[config.mk]
export PLATFORM = asap7
export DESIGN_NAME = uart_cmd_decoder
export DESIGN_NICKNAME = d
export VERILOG_FILES = /design/src/rtl/uart_cmd_decoder.sv
export SDC_FILE = /design/constraint.sdc
export NUM_CORES = 1
export LEC_CHECK = 0
export BUFFER_PORTS_ARGS = -buffer_cell BUFx2_ASAP7_75t_R
export CORE_MARGIN = 1
export CORE_UTILIZATION = 65
export CORNER = BC
export DETAILED_ROUTE_END_ITERATION = 7
export GPL_TIMING_DRIVEN = 0
export PLACE_DENSITY = 0.88
export SLEW_MARGIN = 20
export SYNTH_ARGS = -nofsm -noshare
export SYNTH_HDL_FRONTEND = slang
export SYNTH_SLANG_ARGS = --single-unit
[constraint.sdc]
# times in ps, capacitances in fF
create_clock -name i_Clock -period 440 [get_ports i_Clock]
set_input_delay 66 -clock i_Clock [delete_from_list [all_inputs] [get_ports i_Clock]]
set_output_delay 66 -clock i_Clock [all_outputs]
set_load 1 [all_outputs]
[src/rtl/uart_cmd_decoder.sv]
// Line-command decoder: collects UART bytes, executes ONn/OFn/TGn/STATUS on newline,
// and streams an ASCII reply over valid/ready. Define UART_CMD_CASE_FOLD_EN to accept lowercase.
module uart_cmd_decoder #(
    parameter int NUM_CH  = 8,
    parameter int MAX_LEN = 8
) (
    input  logic              i_Clock,
    input  logic              i_Rst,
    input  logic              i_RX_DV,
    input  logic [7:0]        i_RX_Byte,
    input  logic [7:0]        i_Sensor,
    output logic              o_TX_Valid,
    output logic [7:0]        o_TX_Byte,
    input  logic              i_TX_Ready,
    output logic [NUM_CH-1:0] o_LEDs,
    output logic              o_Cmd_Err
);
    localparam int LEN_W = $clog2(MAX_LEN + 1);

    typedef enum logic [1:0] {COLLECT, EXEC, RESP} state_t;
    typedef enum logic [1:0] {REP_OK, REP_ER, REP_STATUS} reply_t;

    state_t           state;
    reply_t           reply_kind;
    logic [7:0]       buffer [MAX_LEN];
    logic [LEN_W-1:0] len;
    logic             ovf;
    logic             drop;
    logic [2:0]       resp_idx;
    logic [7:0]       sensor_q;

    function automatic logic [7:0] hex_char(input logic [3:0] n);
        return (n < 4'd10) ? 8'(8'h30 + n) : 8'(8'h37 + n);
    endfunction

    function automatic logic [7:0] reply_byte(input reply_t kind, input logic [2:0] idx,
                                              input logic [7:0] sensor, input logic [7:0] leds);
        logic [7:0] b;
        b = 8'h0A;
        case (kind)
            REP_OK:  if (idx == 3'd0) b = "O"; else if (idx == 3'd1) b = "K";
            REP_ER:  if (idx == 3'd0) b = "E"; else if (idx == 3'd1) b = "R";
            default: begin
                case (idx)
                    3'd0:    b = "S";
                    3'd1:    b = "=";
                    3'd2:    b = hex_char(sensor[7:4]);
                    3'd3:    b = hex_char(sensor[3:0]);
                    3'd4:    b = ",";
                    3'd5:    b = hex_char(leds[7:4]);
                    3'd6:    b = hex_char(leds[3:0]);
                    default: b = 8'h0A;
                endcase
            end
        endcase
        return b;
    endfunction

    logic [7:0] rx_char;
    logic [7:0] leds8;
    logic       collect_wr;
    logic [2:0] last_idx;

    always_comb begin
`ifdef UART_CMD_CASE_FOLD_EN
        rx_char = (i_RX_Byte >= 8'h61 && i_RX_Byte <= 8'h7A) ? (i_RX_Byte - 8'h20) : i_RX_Byte;
`else
        rx_char = i_RX_Byte;
`endif
        leds8 = '0;
        leds8[NUM_CH-1:0] = o_LEDs;
        collect_wr = (state == COLLECT) && i_RX_DV && (i_RX_Byte != 8'h0D)
                     && (i_RX_Byte != 8'h0A) && (len < LEN_W'(MAX_LEN));
        last_idx = (reply_kind == REP_STATUS) ? 3'd7 : 3'd2;
    end

    // Decode of the buffered line; only meaningful while state == EXEC.
    logic [NUM_CH-1:0] digit_mask;
    logic [NUM_CH-1:0] dec_leds;
    reply_t            dec_kind;
    logic              is_len3, is_on, is_of, is_tg, is_status;

    always_comb begin
        digit_mask = '0;
        for (int i = 0; i < NUM_CH; i++) digit_mask[i] = (buffer[2] == 8'(8'h31 + i));
        is_len3   = (len == LEN_W'(3));
        is_on     = is_len3 && buffer[0] == "O" && buffer[1] == "N";
        is_of     = is_len3 && buffer[0] == "O" && buffer[1] == "F";
        is_tg     = is_len3 && buffer[0] == "T" && buffer[1] == "G";
        is_status = (len == LEN_W'(6)) &&
                    ({buffer[0], buffer[1], buffer[2], buffer[3], buffer[4], buffer[5]} == "STATUS");
        dec_kind  = REP_ER;
        dec_leds  = o_LEDs;
        if (!ovf && !drop) begin
            if ((is_on || is_of || is_tg) && (|digit_mask)) begin
                dec_kind = REP_OK;
                if (is_on)      dec_leds = o_LEDs | digit_mask;
                else if (is_of) dec_leds = o_LEDs & ~digit_mask;
                else            dec_leds = o_LEDs ^ digit_mask;
            end else if (is_status) begin
                dec_kind = REP_STATUS;
            end
        end
    end

    // NOTE: the line buffer is plain storage gated by len, so it has no reset.
    always_ff @(posedge i_Clock) begin
        for (int i = 0; i < MAX_LEN; i++)
            if (collect_wr && len == LEN_W'(i)) buffer[i] <= rx_char;
    end

    always_ff @(posedge i_Clock) begin
        if (i_Rst) begin
            state      <= COLLECT;
            reply_kind <= REP_OK;
            len        <= '0;
            ovf        <= 1'b0;
            drop       <= 1'b0;
            resp_idx   <= '0;
            sensor_q   <= '0;
            o_LEDs     <= '0;
            o_TX_Valid <= 1'b0;
            o_TX_Byte  <= 8'h00;
            o_Cmd_Err  <= 1'b0;
        end else begin
            o_Cmd_Err <= 1'b0;
            case (state)
                COLLECT: begin
                    if (i_RX_DV && i_RX_Byte == 8'h0A) begin
                        if (len != '0) state <= EXEC;
                    end else if (i_RX_DV && i_RX_Byte != 8'h0D) begin
                        if (collect_wr) len <= len + 1'b1;
                        else            ovf <= 1'b1;
                    end
                end
                EXEC: begin
                    o_LEDs     <= dec_leds;
                    o_Cmd_Err  <= (dec_kind == REP_ER);
                    reply_kind <= dec_kind;
                    sensor_q   <= i_Sensor;
                    resp_idx   <= '0;
                    o_TX_Valid <= 1'b1;
                    o_TX_Byte  <= reply_byte(dec_kind, 3'd0, i_Sensor, leds8);
                    len        <= '0;
                    ovf        <= 1'b0;
                    drop       <= i_RX_DV;  // a byte landing here still poisons the next line
                    state      <= RESP;
                end
                default: begin
                    if (i_RX_DV) drop <= 1'b1;
                    if (o_TX_Valid && i_TX_Ready) begin
                        if (resp_idx == last_idx) begin
                            o_TX_Valid <= 1'b0;
                            state      <= COLLECT;
                        end else begin
                            resp_idx  <= resp_idx + 3'd1;
                            o_TX_Byte <= reply_byte(reply_kind, resp_idx + 3'd1, sensor_q, leds8);
                        end
                    end
                end
            endcase
        end
    end
endmodule

# [Yosys cells after proc, flatten, opt, wreduce, memory -nomap -nowiden]
# Memory sizes are Yosys's and may differ from the RTL's.
# Cells that the tools add are included.
[word_totals] memories=1 rom_bits=0 latch_bits=0 inputBits=20 word_cells=208 out_inout_bits=18 ramBits=64 ff_bits=39
[mem_list] memory="buffer" words=8 word_bits=8 rd=6 rd_clocked_by_memory_dff=0 write_ports=1 line_no="25" source="logic [7:0] buffer [MAX_LEN];"
[op_classes] div_mod_pow=0 addsub=10 mul=0 mux=78 n_bitwise=6 magnitude_cmp=5 shifts=0 eq_ne=42 n_reduce_logical=55
[ops] cell="8-bit 2-to-1 mux" count=11
[ops] cell="8-bit by 6-bit equality test with 1-bit output (second input constant)" count=8
[ops] cell="8-bit OR reduction" count=8
[ops] cell="6-bit by 4-bit adder with 7-bit output (first input constant)" count=8
[ops] cell="7-bit 2-to-1 mux" count=8
[ops] cell="7-bit one-hot mux with 7 select lines" count=1
[ops] cell="48-bit by 47-bit equality test with 1-bit output (second input constant)" count=1
[ops] cell="8-bit by 7-bit equality test with 1-bit output (second input constant)" count=5
[ops] cell="8-bit one-hot mux with 2 select lines" count=2
[ops] cell="3-bit 2-to-1 mux" count=10
[ops] cell="1-bit 2-to-1 mux" count=29
[ops] cell="1-bit logical AND" count=23
[ops] cell="4-bit less-than comparator (second input constant)" count=5
[ops] cell="4-bit by 3-bit equality test with 1-bit output (second input constant)" count=4
[ops] cell="8-bit by 4-bit != test with 1-bit output (second input constant)" count=2
[ops] cell="2-bit 2-to-1 mux" count=7
[ops] cell="4-bit 2-to-1 mux" count=3
[ops] cell="4-bit AND reduction" count=3
[ops] cell="5-bit one-hot mux with 2 select lines" count=1
[ops] cell="3-bit equality test (second input constant)" count=3
[ops] cell="3-bit AND reduction" count=3
[ops] cell="8-bit AND" count=1
[ops] cell="4-bit by 2-bit equality test with 1-bit output (second input constant)" count=2
[ops] cell="8-bit by 4-bit equality test with 1-bit output (second input constant)" count=1
[ops] cell="28 further kinds" count=47

# [Longest topological paths before layout]
# Gate-level depths: netlist of run 1.
[logic_depth] word_depth=16 depth_mapped=9 depth_no_buf=7

# [Worst setup path after synthesis of run 1]
# OpenSTA, ideal clock, no wires.
[synth_path] path_kind="input to register" start="in i_RX_Byte[0]" end="mem buffer[5][6]" cell_stages=9 setup_time_ps=15.1 path_buffers=3 t_arrival_ps=237.7 path_slack_ps=187.2 required_ps=424.9 cell_sequence="BUFx2 OR3x1 AO21x1 NAND2x1 OR5x1 BUFx2 BUFx2 NAND2x1 OA21x2"
[synth_between] elab_chain_cells=15 word_cells_on_any_way=56 cone_classes="eq/ne: 2; mux: 36; reduce/logical: 18"
[synth_lines] element="start: declaration" line_no="10" source="input logic [7:0] i_RX_Byte,"
[synth_lines] element="8-bit by 4-bit != test with 1-bit output" line_no="72" source="collect_wr = (state == COLLECT) && i_RX_DV && (i_RX_Byte != 8'h0D)"
[synth_lines] element="1-bit logical AND" line_no="72"
[synth_lines] element="1-bit logical AND * (2 in series)" line_no="73" source="&& (i_RX_Byte != 8'h0A) && (len < LEN_W'(MAX_LEN));"
[synth_lines] element="1-bit logical AND" line_no="109" source="if (collect_wr && len == LEN_W'(i)) buffer[i] <= rx_char;"
[synth_lines] element="1-bit 2-to-1 mux" line_no="109"
[synth_lines] element="1-bit 2-to-1 mux (not written as such)" line_no="109"
[synth_lines] element="8-bit OR reduction (no line)"
[synth_lines] element="3-bit 2-to-1 mux (no line) or 1-bit 2-to-1 mux (tied branches) (7 in series)"
[synth_lines] element="end: declaration" line_no="25"
# Every way passes the cells marked *; elsewhere a longest branch is shown, timed or not.

# [Worst setup path after layout of run 1]
[layout_path] start="reg len[2]" end="reg o_LEDs[0]"
[layout_between] elab_chain_cells=7 word_cells_on_any_way=12 cone_classes="eq/ne: 1; mux: 2; reduce/logical: 9"
[layout_lines] element="start: declaration" line_no="26" source="logic [LEN_W-1:0] len;"
[layout_lines] element="start signal: assignment" line_no="132" source="if (collect_wr) len <= len + 1'b1;"
[layout_lines] element="4-bit by 2-bit equality test with 1-bit output *" line_no="86" source="is_len3 = (len == LEN_W'(3));"
[layout_lines] element="1-bit logical AND" line_no="87, 88"
[layout_lines] element="1-bit logical AND (on tied branches)" line_no="87, 88"
[layout_lines] element="1-bit logical OR (2 in series)" line_no="95" source="if ((is_on || is_of || is_tg) && (|digit_mask)) begin"
[layout_lines] element="1-bit logical AND" line_no="95"
[layout_lines] element="3-bit AND reduction (no line)"
[layout_lines] element="end signal: assignment" line_no="137" source="o_LEDs <= dec_leds;"
[layout_lines] element="end: declaration" line_no="15" source="output logic [NUM_CH-1:0] o_LEDs,"
# Marked as above.
# A chain may end at the register's enable or synchronous reset.

==> results of run 1 <==
power by group through the flow:
stage / Clock, mW / Combinational [mW] / Sequential (mW)
final: 0.185 / 0.143 / 0.400
after detailed placement: 0 / 0.142 / 0.411
after floorplan: 0 / 0.127 / 0.408
after global routing: 0.195 / 0.150 / 0.403
after global placement: 0 / 0.139 / 0.411
after CTS: 0.186 / 0.143 / 0.400
area by class of cell:
class,instances,area [um^2],area share [%]
well taps,72,2.100,2.945
tie cells,1,0.04374,0.06136
clock buffers,12,1.239,1.739
clock inverters,4,0.6415,0.9000
repair buffers,33,2.406,3.375
plain buffers,29,2.216,3.109
multi-input cells,350,34.72,48.70
inverters,65,2.843,3.989
flip-flops and latches,86,25.08,35.18
registers in the layout, indices dropped and copies added, names as in the netlist:
signal      count
buffer         48
drop            1
len             4
o_Cmd_Err       1
o_LEDs          8
o_TX_Byte       7
o_TX_Valid      1
ovf             1
reply_kind      2
resp_idx        3
sensor_q        8
state           2
worst reg2reg max path: cells and delay by family (launching register included):
| kind | cells | stage delay, ps |
|---|---|---|
| compound gates | 3 | 56 |
| simple gates | 4 | 124 |
| flops | 1 | 55 |
synth_stat cells (all sizes together):
cell type / number / share of area, %
AOI21: 8 / 1.4
OR3: 18 / 2.4
AO22: 1 / 0.20
OA211: 22 / 4.0
AO31: 1 / 0.36
BUF: 29 / 3.4
AO21: 61 / 8.2
INV: 65 / 4.4
DFFHQN: 86 / 39
NOR2: 38 / 5.2
OR5: 7 / 1.3
NOR3: 1 / 0.25
AND3: 31 / 4.2
OA21: 39 / 6.1
OAI21: 3 / 0.54
AND4: 18 / 2.9
NAND3: 2 / 0.49
OR2: 1 / 0.13
XNOR2: 5 / 1.2
AO221: 2 / 0.45
AND5: 8 / 2.0
AOI211: 1 / 0.27
NAND2: 46 / 6.2
OR4: 8 / 1.3
AND2: 20 / 2.7
TIELO: 1 / 0.067
XOR2: 1 / 0.25
AO32: 8 / 1.4
worst paths after layout:
| check | startpoint | endpoint | slack, ps | cells past startpoint |
|---|---|---|---|---|
| worst max-delay path | len[2] | o_LEDs[0] | 196 | 7 |
| worst min-delay path | i_Rst | o_TX_Byte[2] | 28 | 2 |
| worst max register to register | len[2] | o_LEDs[0] | 196 | 7 |
| worst min register to register | o_TX_Valid | o_TX_Valid | 38 | 1 |
cell families (layout without fill, tap and decap cells):
group                     count (synthesis)  count (layout)
DFF                                      86              86
buffers and inverters                    94             143
other                                     1               1
xor gates and xnor gates                  6               6
and+or+nand+nor                         198             198
AOI/OAI and AO/OA                       146             146
per-stage QoR:
stage / cells / setup WS (ps)
after floorplan: 531 / 187.2
after global placement: 636 / 158.0
after detailed placement: 636 / 156.7
after CTS: 652 / 199.0
after global routing: 652 / 190.9
final: 652 / 196.1
metal layers:
metal,track usage (%),vias up
M1,-,1928
M7,0,-
M6,0,0
M2,23.38,2599
M5,2.722,0
M4,3.557,31
M3,22.92,316
==> run_results.csv, run 1 <==
group,metric,value,unit
power_and_ir_drop,combPwrFrac,19.7,%
logic_synthesis,yosys.area_share.xor_xnor,1.483,%
cts,cts_max_level,3,
cells_and_area,num-fill-cells,485,
cts,cts_made_buffers,9,
detailed_routing,totalWireLength,1.259,mm
cells_and_area,antenna_cells,0,
logic_synthesis,synth.net_count,551,
die,die_h,11.99,um
critical_path,cp.required,483,ps
cts,cts.reportedPaths.clkPinSlew,33,ps
global_route,via_count_of_the_first_global_routing_pass,4448,
detailed_routing,detail_routed_net_length_per_standard_cell,1.931,um
critical_path,crit_fanout,6,
power_and_ir_drop,seq_power_share,54.9,%
cells_and_area,layout_commonest_cell,"DFFHQNx1",
logic_synthesis,syn-mean-instance-area,0.1222,um^2
timing,tns,0,ps
run_status,status,"complete, no violations",
die,number_of_top_level_pins,38,
power_and_ir_drop,switchingPower,216.6,uW
placement,input_output_buffers,33,
timing,timing.slew.headroom,85.24,%
global_route,aggregate_global_routing_overflow,0,
power_and_ir_drop,power.share.switching,29.74,%
power_and_ir_drop,power-per-cell-area,10220,nW/um^2
timing,measured_slew_at_the_worst_slew_check_pin,47.22,ps
critical_path,slowest_stage,"DFFHQNx1",
critical_path,data_arrival_time_at_the_worst_slack_endpoint,287,ps
detailed_routing,firstDrtPassIters,4,
detailed_routing,drc_errors,0,
timing,hold_viol,0,
worst_hold_path,path_category_of_the_worst_min_delay_check,"in2reg",
detailed_routing,top_layer_used,"M5",
critical_path,timing_worst_setup_path_type,"reg2reg",
cells_and_area,most-common-layout-cells,"DFFHQNx1 (86), BUFx2 (68), INVx1 (65), AO21x1 (61), NAND2x1 (46)",
power_and_ir_drop,power_leakage,46.14,nW
critical_path,critical_path.startpoint_type,"register",
detailed_routing,m4WireLength,129,um
cts,tritoncts_num_sinks,86,
critical_path,worst_path_most_repeated_cell,"AND4x2",
timing,grt_setup_unrepaired,"no",
timing,final_max_slew_viol_count,0,
die,floorplan.die.width,11.99,um
placement,place_hpwl,947.5,um
global_route,grt_pass1_wl,2.052,mm
logic_synthesis,yosys_warnings,1,
logic_synthesis,synth-compound-area-share,23.01,%
die,core,96.58,um^2
detailed_routing,dr.first_iter.drc_count,166,
placement,routabilityCongestion,0.5625,
detailed_routing,drt.antenna.violating_nets,0,
timing,setup-violations-final,0,
placement,placement.cell_area,69.40,um^2
logic_synthesis,synthAdderAreaFrac,0,%
logic_synthesis,ys_ff_latch,86,
power_and_ir_drop,power.share.clock,25.5,%
critical_path,endpoint_kind,"register",
cts,post-cts-setup-buffer-count,0,
logic_synthesis,synth-simple-area-share,29.00,%
logic_synthesis,synthDistinctLibCells,33,
global_route,grt_start_max_net_pins,16,
cts,max_buffers_root_to_sink,2,
power_and_ir_drop,internal_power,511.6,uW
timing,layout_worst_path_cycle_share,55.43,%
cells_and_area,drive_above_1_share,30.00,%
job,maxCapViolCount,0,
cts,tritoncts,"built",
logic_synthesis,synth-seq-area-share,38.64,%
timing,final.setup_skew,5.165,ps
timing,finalWorstPathRequiredPeriod,243.9,ps
detailed_routing,wirelength_m2,451,um
critical_path,crit_buf_inv,0,
detailed_routing,vias_per_cell,7.475,
power_and_ir_drop,fin_total_pwr,728.2,uW
timing,maxClockFrequency,4100,MHz
die,placement_rows,36,
timing,finalHoldWorstSlack,27.85,ps
critical_path,crit_path_cell_trace,"AND2x2 > AND5x2 > AND4x2 > OA21x2 > AND4x2 > AO21x1 > OA211x2",
cells_and_area,finalNetCount,595,
cells_and_area,post-route-util,73.81,%
cts,cells_resized_by_post_cts_repair,0,
logic_synthesis,syn_inst,531,
critical_path,slowest_delay,55,ps
die,initial_core_util,67.20,%
cts,later_pin_clock_latency_in_the_skew_report,52,ps
cts,holdBufCountCts,0,
detailed_routing,route.m3.wl,650,um
logic_synthesis,synthesis.area,64.90,um^2
global_route,globalRouteTotalUtil,10.85,%
die,area_of_the_die,143.8,um^2
critical_path,cp_top_family,"simple AND/OR/NAND/NOR gates",
cts,cts-root-buf,"BUFx2",
detailed_routing,routed-via-count,4874,
power_and_ir_drop,ir_worst_vdd,3591,uV
logic_synthesis,synth_comb_area_leader,"simple AND/OR/NAND/NOR gates",
cells_and_area,stdcell_area,71.28,um^2
cells_and_area,synthToLayoutAreaGrowth,9.840,%
(Power assumes the default switching activity.)
==> run 2: changes to the inputs <==
- ABC_AREA: not set -> 1
- CORE_UTILIZATION: 65 -> 61
- PLACE_DENSITY: 0.88 -> 0.83
- clock period: 440 -> 229 ps (I/O delays scaled with it)
==> run 2 against run 1 <==
  * Critical path depth rose by 3
  * Synthesized cell count rose by 16%
  * Power rose by 120%
  * Maximum frequency rose by 9.8%
  * First-iteration DRC count fell by 49%
  * Sequential share of layout area fell by 4.4 points
  * Core utilization fell by 4.2 points
  * Largest power group unchanged
==> run_results.csv, run 2 <==
group,metric,value,unit
run_status,status,"complete, no violations",
logic_synthesis,synthDistinctLibCells,36,
power_and_ir_drop,combPwrFrac,22.8,%
power_and_ir_drop,power.share.switching,31.80,%
global_route,via_count_of_the_first_global_routing_pass,5092,
worst_hold_path,hold_start,"i_Rst",
detailed_routing,drc_errors,0,
power_and_ir_drop,seq_power_share,51.7,%
die,initial_core_util,62.20,%
critical_path,rr_worst_depth,10,
critical_path,slowest_delay,51,ps
logic_synthesis,yosys_most_used_dff,"DFFHQNx1",
detailed_routing,drt.antenna.violating_nets,0,
critical_path,critical_path.startpoint_type,"register",
detailed_routing,dr.first_iter.drc_count,84,
detailed_routing,firstDrtPassIters,4,
cts,cts.reportedPaths.clkPinSlew,23,ps
die,area_of_the_die,167.3,um^2
power_and_ir_drop,ir_worst_vdd,11420,uV
logic_synthesis,syn_inst,616,
critical_path,cp.required,278,ps
detailed_routing,routed-via-count,5236,
cells_and_area,layout_commonest_cell,"INVx1",
timing,measured_slew_at_the_worst_slew_check_pin,66.09,ps
die,floorplan.die.width,12.93,um
logic_synthesis,ys_top_cells_by_area,"DFFHQNx1 (34%), NOR2x1 (11%), AO21x1 (6.7%)",
timing,maxClockFrequency,4503,MHz
die,placement_rows,40,
logic_synthesis,synth-seq-area-share,34.39,%
critical_path,timing.rr.end,"o_LEDs[4]",
cts,tritoncts_num_sinks,86,
global_route,aggregate_global_routing_overflow,0,
logic_synthesis,ys_async_sr_fraction,0,%
cells_and_area,antenna_cells,0,
worst_hold_path,path_category_of_the_worst_min_delay_check,"in2reg",
timing,layout_worst_path_cycle_share,96.97,%
placement,place_hpwl,1.063,mm
detailed_routing,detail_routed_net_length_per_standard_cell,1.803,um
placement,input_output_buffers,35,
power_and_ir_drop,power-per-cell-area,19520,nW/um^2
detailed_routing,vias_per_cell,6.880,
global_route,grt_pass1_wl,2.257,mm
power_and_ir_drop,fin_total_pwr,1.593,mW
cells_and_area,multiInputGateArea,41.95,um^2
cts,later_pin_clock_latency_in_the_skew_report,52,ps
critical_path,crit_path_cell_trace,"NAND2x2 > BUFx6f > NOR2x2 > NAND2x2 > NOR3x1 > NOR2x1 > AOI21x1 > NAND2x2 > OA21x2 > NOR2x1",
cells_and_area,finalNetCount,696,
cells_and_area,layout_top_registers,"buffer: 48 flops, o_LEDs: 8 flops, sensor_q: 8 flops",
detailed_routing,wirelength_m2,508,um
cells_and_area,largest-register,"buffer",
critical_path,crit_fanout,10,
die,die_h,12.93,um
die,number_of_top_level_pins,38,
logic_synthesis,biggest_area_consumer_among_synthesized_cells,"DFFHQNx1",
detailed_routing,top_layer_used,"M5",
timing,setup-violations-final,0,
power_and_ir_drop,power_leakage,51.18,nW
timing,hold_viol,0,
cells_and_area,flip_flop_count_of_the_largest_register_after_layout,48,
critical_path,r2r_start,"len[2]",
cts,cts_made_buffers,9,
logic_synthesis,yosys_warnings,1,
die,core,117.2,um^2
timing,timing.slew.headroom,79.35,%
logic_synthesis,ys_ff_latch,86,
cells_and_area,num-fill-cells,631,
cells_and_area,sequential_cell_area,25.11,um^2
critical_path,crit_path_end,"o_LEDs[4]",
timing,finalHoldWorstSlack,1.654,ps
cts,cts_max_level,3,
global_route,globalRouteTotalUtil,10.43,%
timing,final_max_slew_viol_count,0,
logic_synthesis,synthesis.area,72.92,um^2
job,maxCapViolCount,0,
detailed_routing,totalWireLength,1.372,mm
logic_synthesis,synth_top_cells_by_count,"INVx1 (93), NOR2x1 (90), DFFHQNx1 (86), AO21x1 (56), NAND2x1 (49)",
cts,tritoncts,"built",
cells_and_area,most-common-layout-cells,"INVx1 (92), NOR2x1 (88), DFFHQNx1 (84), BUFx2 (60), AO21x1 (56)",
critical_path,slowest_stage,"DFFHQNx2",
critical_path,timing_worst_setup_path_type,"reg2reg",
critical_path,worst_path_most_repeated_cell,"NAND2x2",
cells_and_area,drive_above_1_share,27.31,%
critical_path,timing.reg2reg.setup_slack,7,ps
critical_path,startpoint,"len[2]",
cts,max_buffers_root_to_sink,2,
critical_path,endpoint_kind,"register",
power_and_ir_drop,internal_power,1.086,mW
detailed_routing,m4WireLength,107,um
detailed_routing,route.m3.wl,716,um
global_route,grt_start_max_net_pins,17,
power_and_ir_drop,switchingPower,506.5,uW
logic_synthesis,syn-mean-instance-area,0.1184,um^2
power_and_ir_drop,power.share.clock,25.5,%
placement,routabilityCongestion,0.5785,
cts,cts-root-buf,"BUFx4",
cells_and_area,synthToLayoutAreaGrowth,11.90,%
logic_synthesis,synth.net_count,636,
timing,final.setup_skew,5.445,ps
timing,finalWorstPathRequiredPeriod,222.1,ps
logic_synthesis,synthMostInstantiatedCell,"INVx1",
critical_path,data_arrival_time_at_the_worst_slack_endpoint,271,ps
logic_synthesis,synth_top_area_share,34.39,%
==> run 2: changes by cell type after synthesis, sizes merged, moves of 8 or more <==
cell and delta:
AO22 +8, OAI21 +11, OA21 -17, AND5 -8, OR4 +14, NAND2 +18, BUF -12, AND4 -9
NOR2 +57, OR3 -16, INV +34, OA211 -19
==> run 2: layer usage <==
metal  vias up  GRT usage (%)
M2        2787          22.46
M7           -              0
M5           0          3.652
M1        2138              -
M4          39          1.924
M3         272          22.55
M6           0              0
==> run 2: kinds of logic (layout without fill, tap and decap cells) <==
group	Yosys count	after routing	share of synthesized area, %
buffers and inverters	116	181	8.338
flip-flops	86	86	34.39
AO/OA/AOI/OAI	141	141	20.30
other	1	1	0.05999
XOR/XNOR	4	4	0.8798
AND/OR/NAND/NOR	268	268	36.03
==> run 2: how the worst min path moves through the flow <==
stage / end / cells after the start
final: o_TX_Byte[1] / 2
after global routing: buffer[2][5] / 2
after global placement: reply_kind[0] / 1
after CTS: buffer[2][5] / 2
after floorplan: sensor_q[0] / 1
after detailed placement: reply_kind[0] / 1
==> run 2: layout make-up <==
type	instances	share of cell area, %
buffer	17	2.019
clock buffer	11	1.751
clock inverter	5	1.179
inverter	99	5.450
multi-input combinational	413	51.41
sequential	86	30.77
tap	80	2.859
tie	1	0.05361
timing repair buffer	49	4.503
==> run 2: critical path, delay by kind of cell, from the launching register on <==
| family | cells | cell delay, ps |
|---|---|---|
| flops | 1 | 51 |
| simple gates | 7 | 109 |
| compound gates | 2 | 39 |
| buf+inv | 1 | 17 |
==> run 2: power by group through the flow <==
stage	Combinational [mW]	Sequential, mW	Clock [mW]
4_1_cts	0.361	0.823	0.409
5_1_grt	0.381	0.829	0.425
3_5_place_dp	0.355	0.847	0
2_1_floorplan	0.322	0.835	0
6_report	0.363	0.823	0.407
3_3_place_gp	0.349	0.844	0
==> run 2: metrics by stage <==
step | instances | utilization (%) | setup WS [ps] | setup TNS, ps | area, um^2
6_report | 761 | 69.60 | 6.936 | 0 | 81.59
4_1_cts | 758 | 69.18 | 1.206 | 0 | 81.09
5_1_grt | 761 | 69.60 | -0.7139 | -0.7139 | 81.59
3_3_place_gp | 731 | 66.37 | -11.45 | -169.6 | 77.80
2_1_floorplan | 616 | - | 14.73 | 0 | 72.91
3_5_place_dp | 731 | 66.37 | -12.42 | -231.9 | 77.80
==> run 2: repair_timing <==
| item | in CTS | in global routing |
|---|---|---|
| hold buffers | 11 | 0 |
| setup buffers | 0 | 3 |
| pin swaps | 1 | 3 |
| hold endpoints to repair | 12 | 0 |
| gates resized for setup | 4 | 3 |
| endpoints found under the setup margin | 6 | 9 |
==> run 3: changes to the inputs <==
- MAX_ROUTING_LAYER: not set -> M5
- PLACE_DENSITY: 0.83 -> 0.81
==> run 3 against run 2 <==
  * Global-route usage is 3.0 points higher
  * Cell area shrank 0.34%
  * Via count shrank 2.6%
  * Count of clock-buffer cells in the layout unchanged
  * Sequential share of layout area increased by 0.10 points
  * Critical path type unchanged
  * Highest routed layer unchanged
  * Die area did not move
  * Maximum frequency is 0.19% lower
  * First-iteration DRC count up 17%
  * Power hardly changed
  * Hold slack improved by 0.60 ps
  * Flip-flop and latch count unchanged
  * Clock power rose by 1%
==> run_results.csv, run 3 (synthesized netlist as in run 2, its figures left out) <==
group,metric,value,unit
global_route,aggregate_global_routing_overflow,0,
critical_path,rr_worst_depth,10,
timing,timing.slew.headroom,79.43,%
timing,measured_slew_at_the_worst_slew_check_pin,65.81,ps
cells_and_area,flip_flop_count_of_the_largest_register_after_layout,48,
cts,cts-root-buf,"BUFx4",
global_route,grt_start_max_net_pins,17,
critical_path,timing.reg2reg.setup_slack,7,ps
global_route,grt_pass1_wl,2.223,mm
cts,cts_max_level,3,
cells_and_area,largest-register,"buffer",
cts,cts_made_buffers,9,
cells_and_area,layout_top_registers,"buffer: 48 flops, o_LEDs: 8 flops, sensor_q: 8 flops",
critical_path,data_arrival_time_at_the_worst_slack_endpoint,264,ps
power_and_ir_drop,fin_total_pwr,1.594,mW
worst_hold_path,path_category_of_the_worst_min_delay_check,"in2reg",
detailed_routing,routed-via-count,5102,
detailed_routing,totalWireLength,1.344,mm
cts,cts.reportedPaths.clkPinSlew,22,ps
global_route,globalRouteTotalUtil,13.46,%
detailed_routing,drc_errors,0,
die,area_of_the_die,167.3,um^2
die,initial_core_util,62.20,%
critical_path,cp.required,271,ps
critical_path,endpoint_kind,"register",
cells_and_area,antenna_cells,0,
detailed_routing,firstDrtPassIters,3,
critical_path,crit_path_end,"o_LEDs[7]",
job,maxCapViolCount,0,
cells_and_area,num-fill-cells,614,
cells_and_area,stdcell_area,81.31,um^2
timing,final_max_slew_viol_count,0,
placement,placement.cell_area,77.80,um^2
cells_and_area,drive_above_1_share,26.76,%
timing,layout_worst_path_cycle_share,97.16,%
global_route,via_count_of_the_first_global_routing_pass,4918,
die,die_h,12.93,um
cells_and_area,synthToLayoutAreaGrowth,11.52,%
cells_and_area,most-common-layout-cells,"INVx1 (92), NOR2x1 (89), DFFHQNx1 (84), BUFx2 (60), AO21x1 (56)",
placement,input_output_buffers,35,
critical_path,timing.rr.end,"o_LEDs[7]",
cts,later_pin_clock_latency_in_the_skew_report,50,ps
worst_hold_path,hold_depth,2,
die,placement_rows,40,
critical_path,crit_fanout,10,
die,number_of_top_level_pins,38,
die,core,117.2,um^2
detailed_routing,vias_per_cell,6.713,
timing,hold_viol,0,
timing,finalHoldWorstSlack,2.257,ps
power_and_ir_drop,ir_worst_vdd,9652,uV
timing,maxClockFrequency,4494,MHz
cells_and_area,layout_commonest_cell,"INVx1",
detailed_routing,drt.antenna.violating_nets,0,
timing,setup-violations-final,0,
placement,place_hpwl,1.050,mm
cts,tritoncts_num_sinks,86,
critical_path,timing_worst_setup_path_type,"reg2reg",
die,floorplan.die.width,12.93,um
detailed_routing,dr.first_iter.drc_count,98,
cts,tritoncts,"built",
power_and_ir_drop,power-per-cell-area,19610,nW/um^2
timing,finalWorstPathRequiredPeriod,222.5,ps
critical_path,r2r_start,"len[2]",
cts,max_buffers_root_to_sink,2,
run_status,status,"complete, no violations",
critical_path,startpoint,"len[2]",
placement,routabilityCongestion,0.5815,
power_and_ir_drop,power_leakage,50.79,nW
cells_and_area,finish.cell_count_without_fillers,760,
timing,final.setup_skew,3.576,ps
critical_path,critical_path.startpoint_type,"register",
placement,number_of_cells_after_detailed_placement,731,
detailed_routing,detail_routed_net_length_per_standard_cell,1.768,um
timing,grt_setup_unrepaired,"yes",
cells_and_area,finalNetCount,695,
-- run 3: changes by cell type in the layout (fill, tap and decap cells not counted), sizes merged --
cell / previous run / this run
BUF: 77 / 76
-- run 3: worst min-delay path by stage --
stage,to,startpoint,slack (ps)
after global routing,o_TX_Byte[4],i_Rst,0.4
after floorplan,sensor_q[0],i_Sensor[0],37
final,o_TX_Byte[4],i_Rst,2
after detailed placement,reply_kind[0],reply_kind[0],41
after global placement,reply_kind[0],reply_kind[0],41
after CTS,o_TX_Byte[4],i_Rst,1
-- run 3: critical path: stages, from the launching register on --
cell and delay, ps:
DFFHQNx2 50, NAND2x2 16, INVx2 17, NAND2x1 21, NOR2x1 17, NAND3x1 17
AOI21x1 17, NAND2x1 20, NOR2x1 12, NAND2x1 9, AND3x1 17
-- run 3: where the power goes --
part	total, mW	internal (mW)	switching, mW
clock network	0.411	0.180	0.231
registers	0.822	0.728	0.0941
logic	0.361	0.179	0.182
total	1.59	1.09	0.507
-- run 3: layer usage --
metal | vias up | track usage, % | wire length (um) | part of all wire [%]
M1 | 2136 | - | - | -
M2 | 2719 | 21.97 | 505 | 38
M3 | 216 | 22.85 | 717 | 53
M4 | 31 | 1.900 | 83 | 6.2
M5 | 0 | 3.155 | 36 | 2.7
M6 | 0 | - | 0 | 0
M7 | - | - | 0 | 0
-- run 3: what timing repair did --
| item | in CTS | in global routing |
|---|---|---|
| endpoints found under the setup margin | 9 | 9 |
| pin swaps | 1 | 1 |
| gates resized for setup | 4 | 0 |
| setup buffers | 1 | 1 |
| hold buffers | 9 | 2 |
| hold endpoints to repair | 9 | 2 |
-- run 3: layout make-up --
cell class,instances,area (um^2),share of cell area (%)
inverters,99,4.447,5.469
tie cells,1,0.04374,0.05379
clock buffers,11,1.429,1.757
repair buffers,48,3.528,4.339
flip-flops and latches,86,25.11,30.88
well taps,80,2.333,2.869
clock inverters,5,1.006,1.237
plain buffers,17,1.648,2.026
multi-input cells,413,41.77,51.37
-- run 3: metrics by stage --
step                setup TNS [ps]  utilization, %  worst slack [ps]
finish                           0           69.37             6.502
global route                -1.492           69.37           -0.8547
CTS                      -0.006467           69.17         -0.006467
detailed placement          -221.9           66.37            -12.84
global placement            -187.9           66.37            -11.92
floorplan                        0               -             14.73
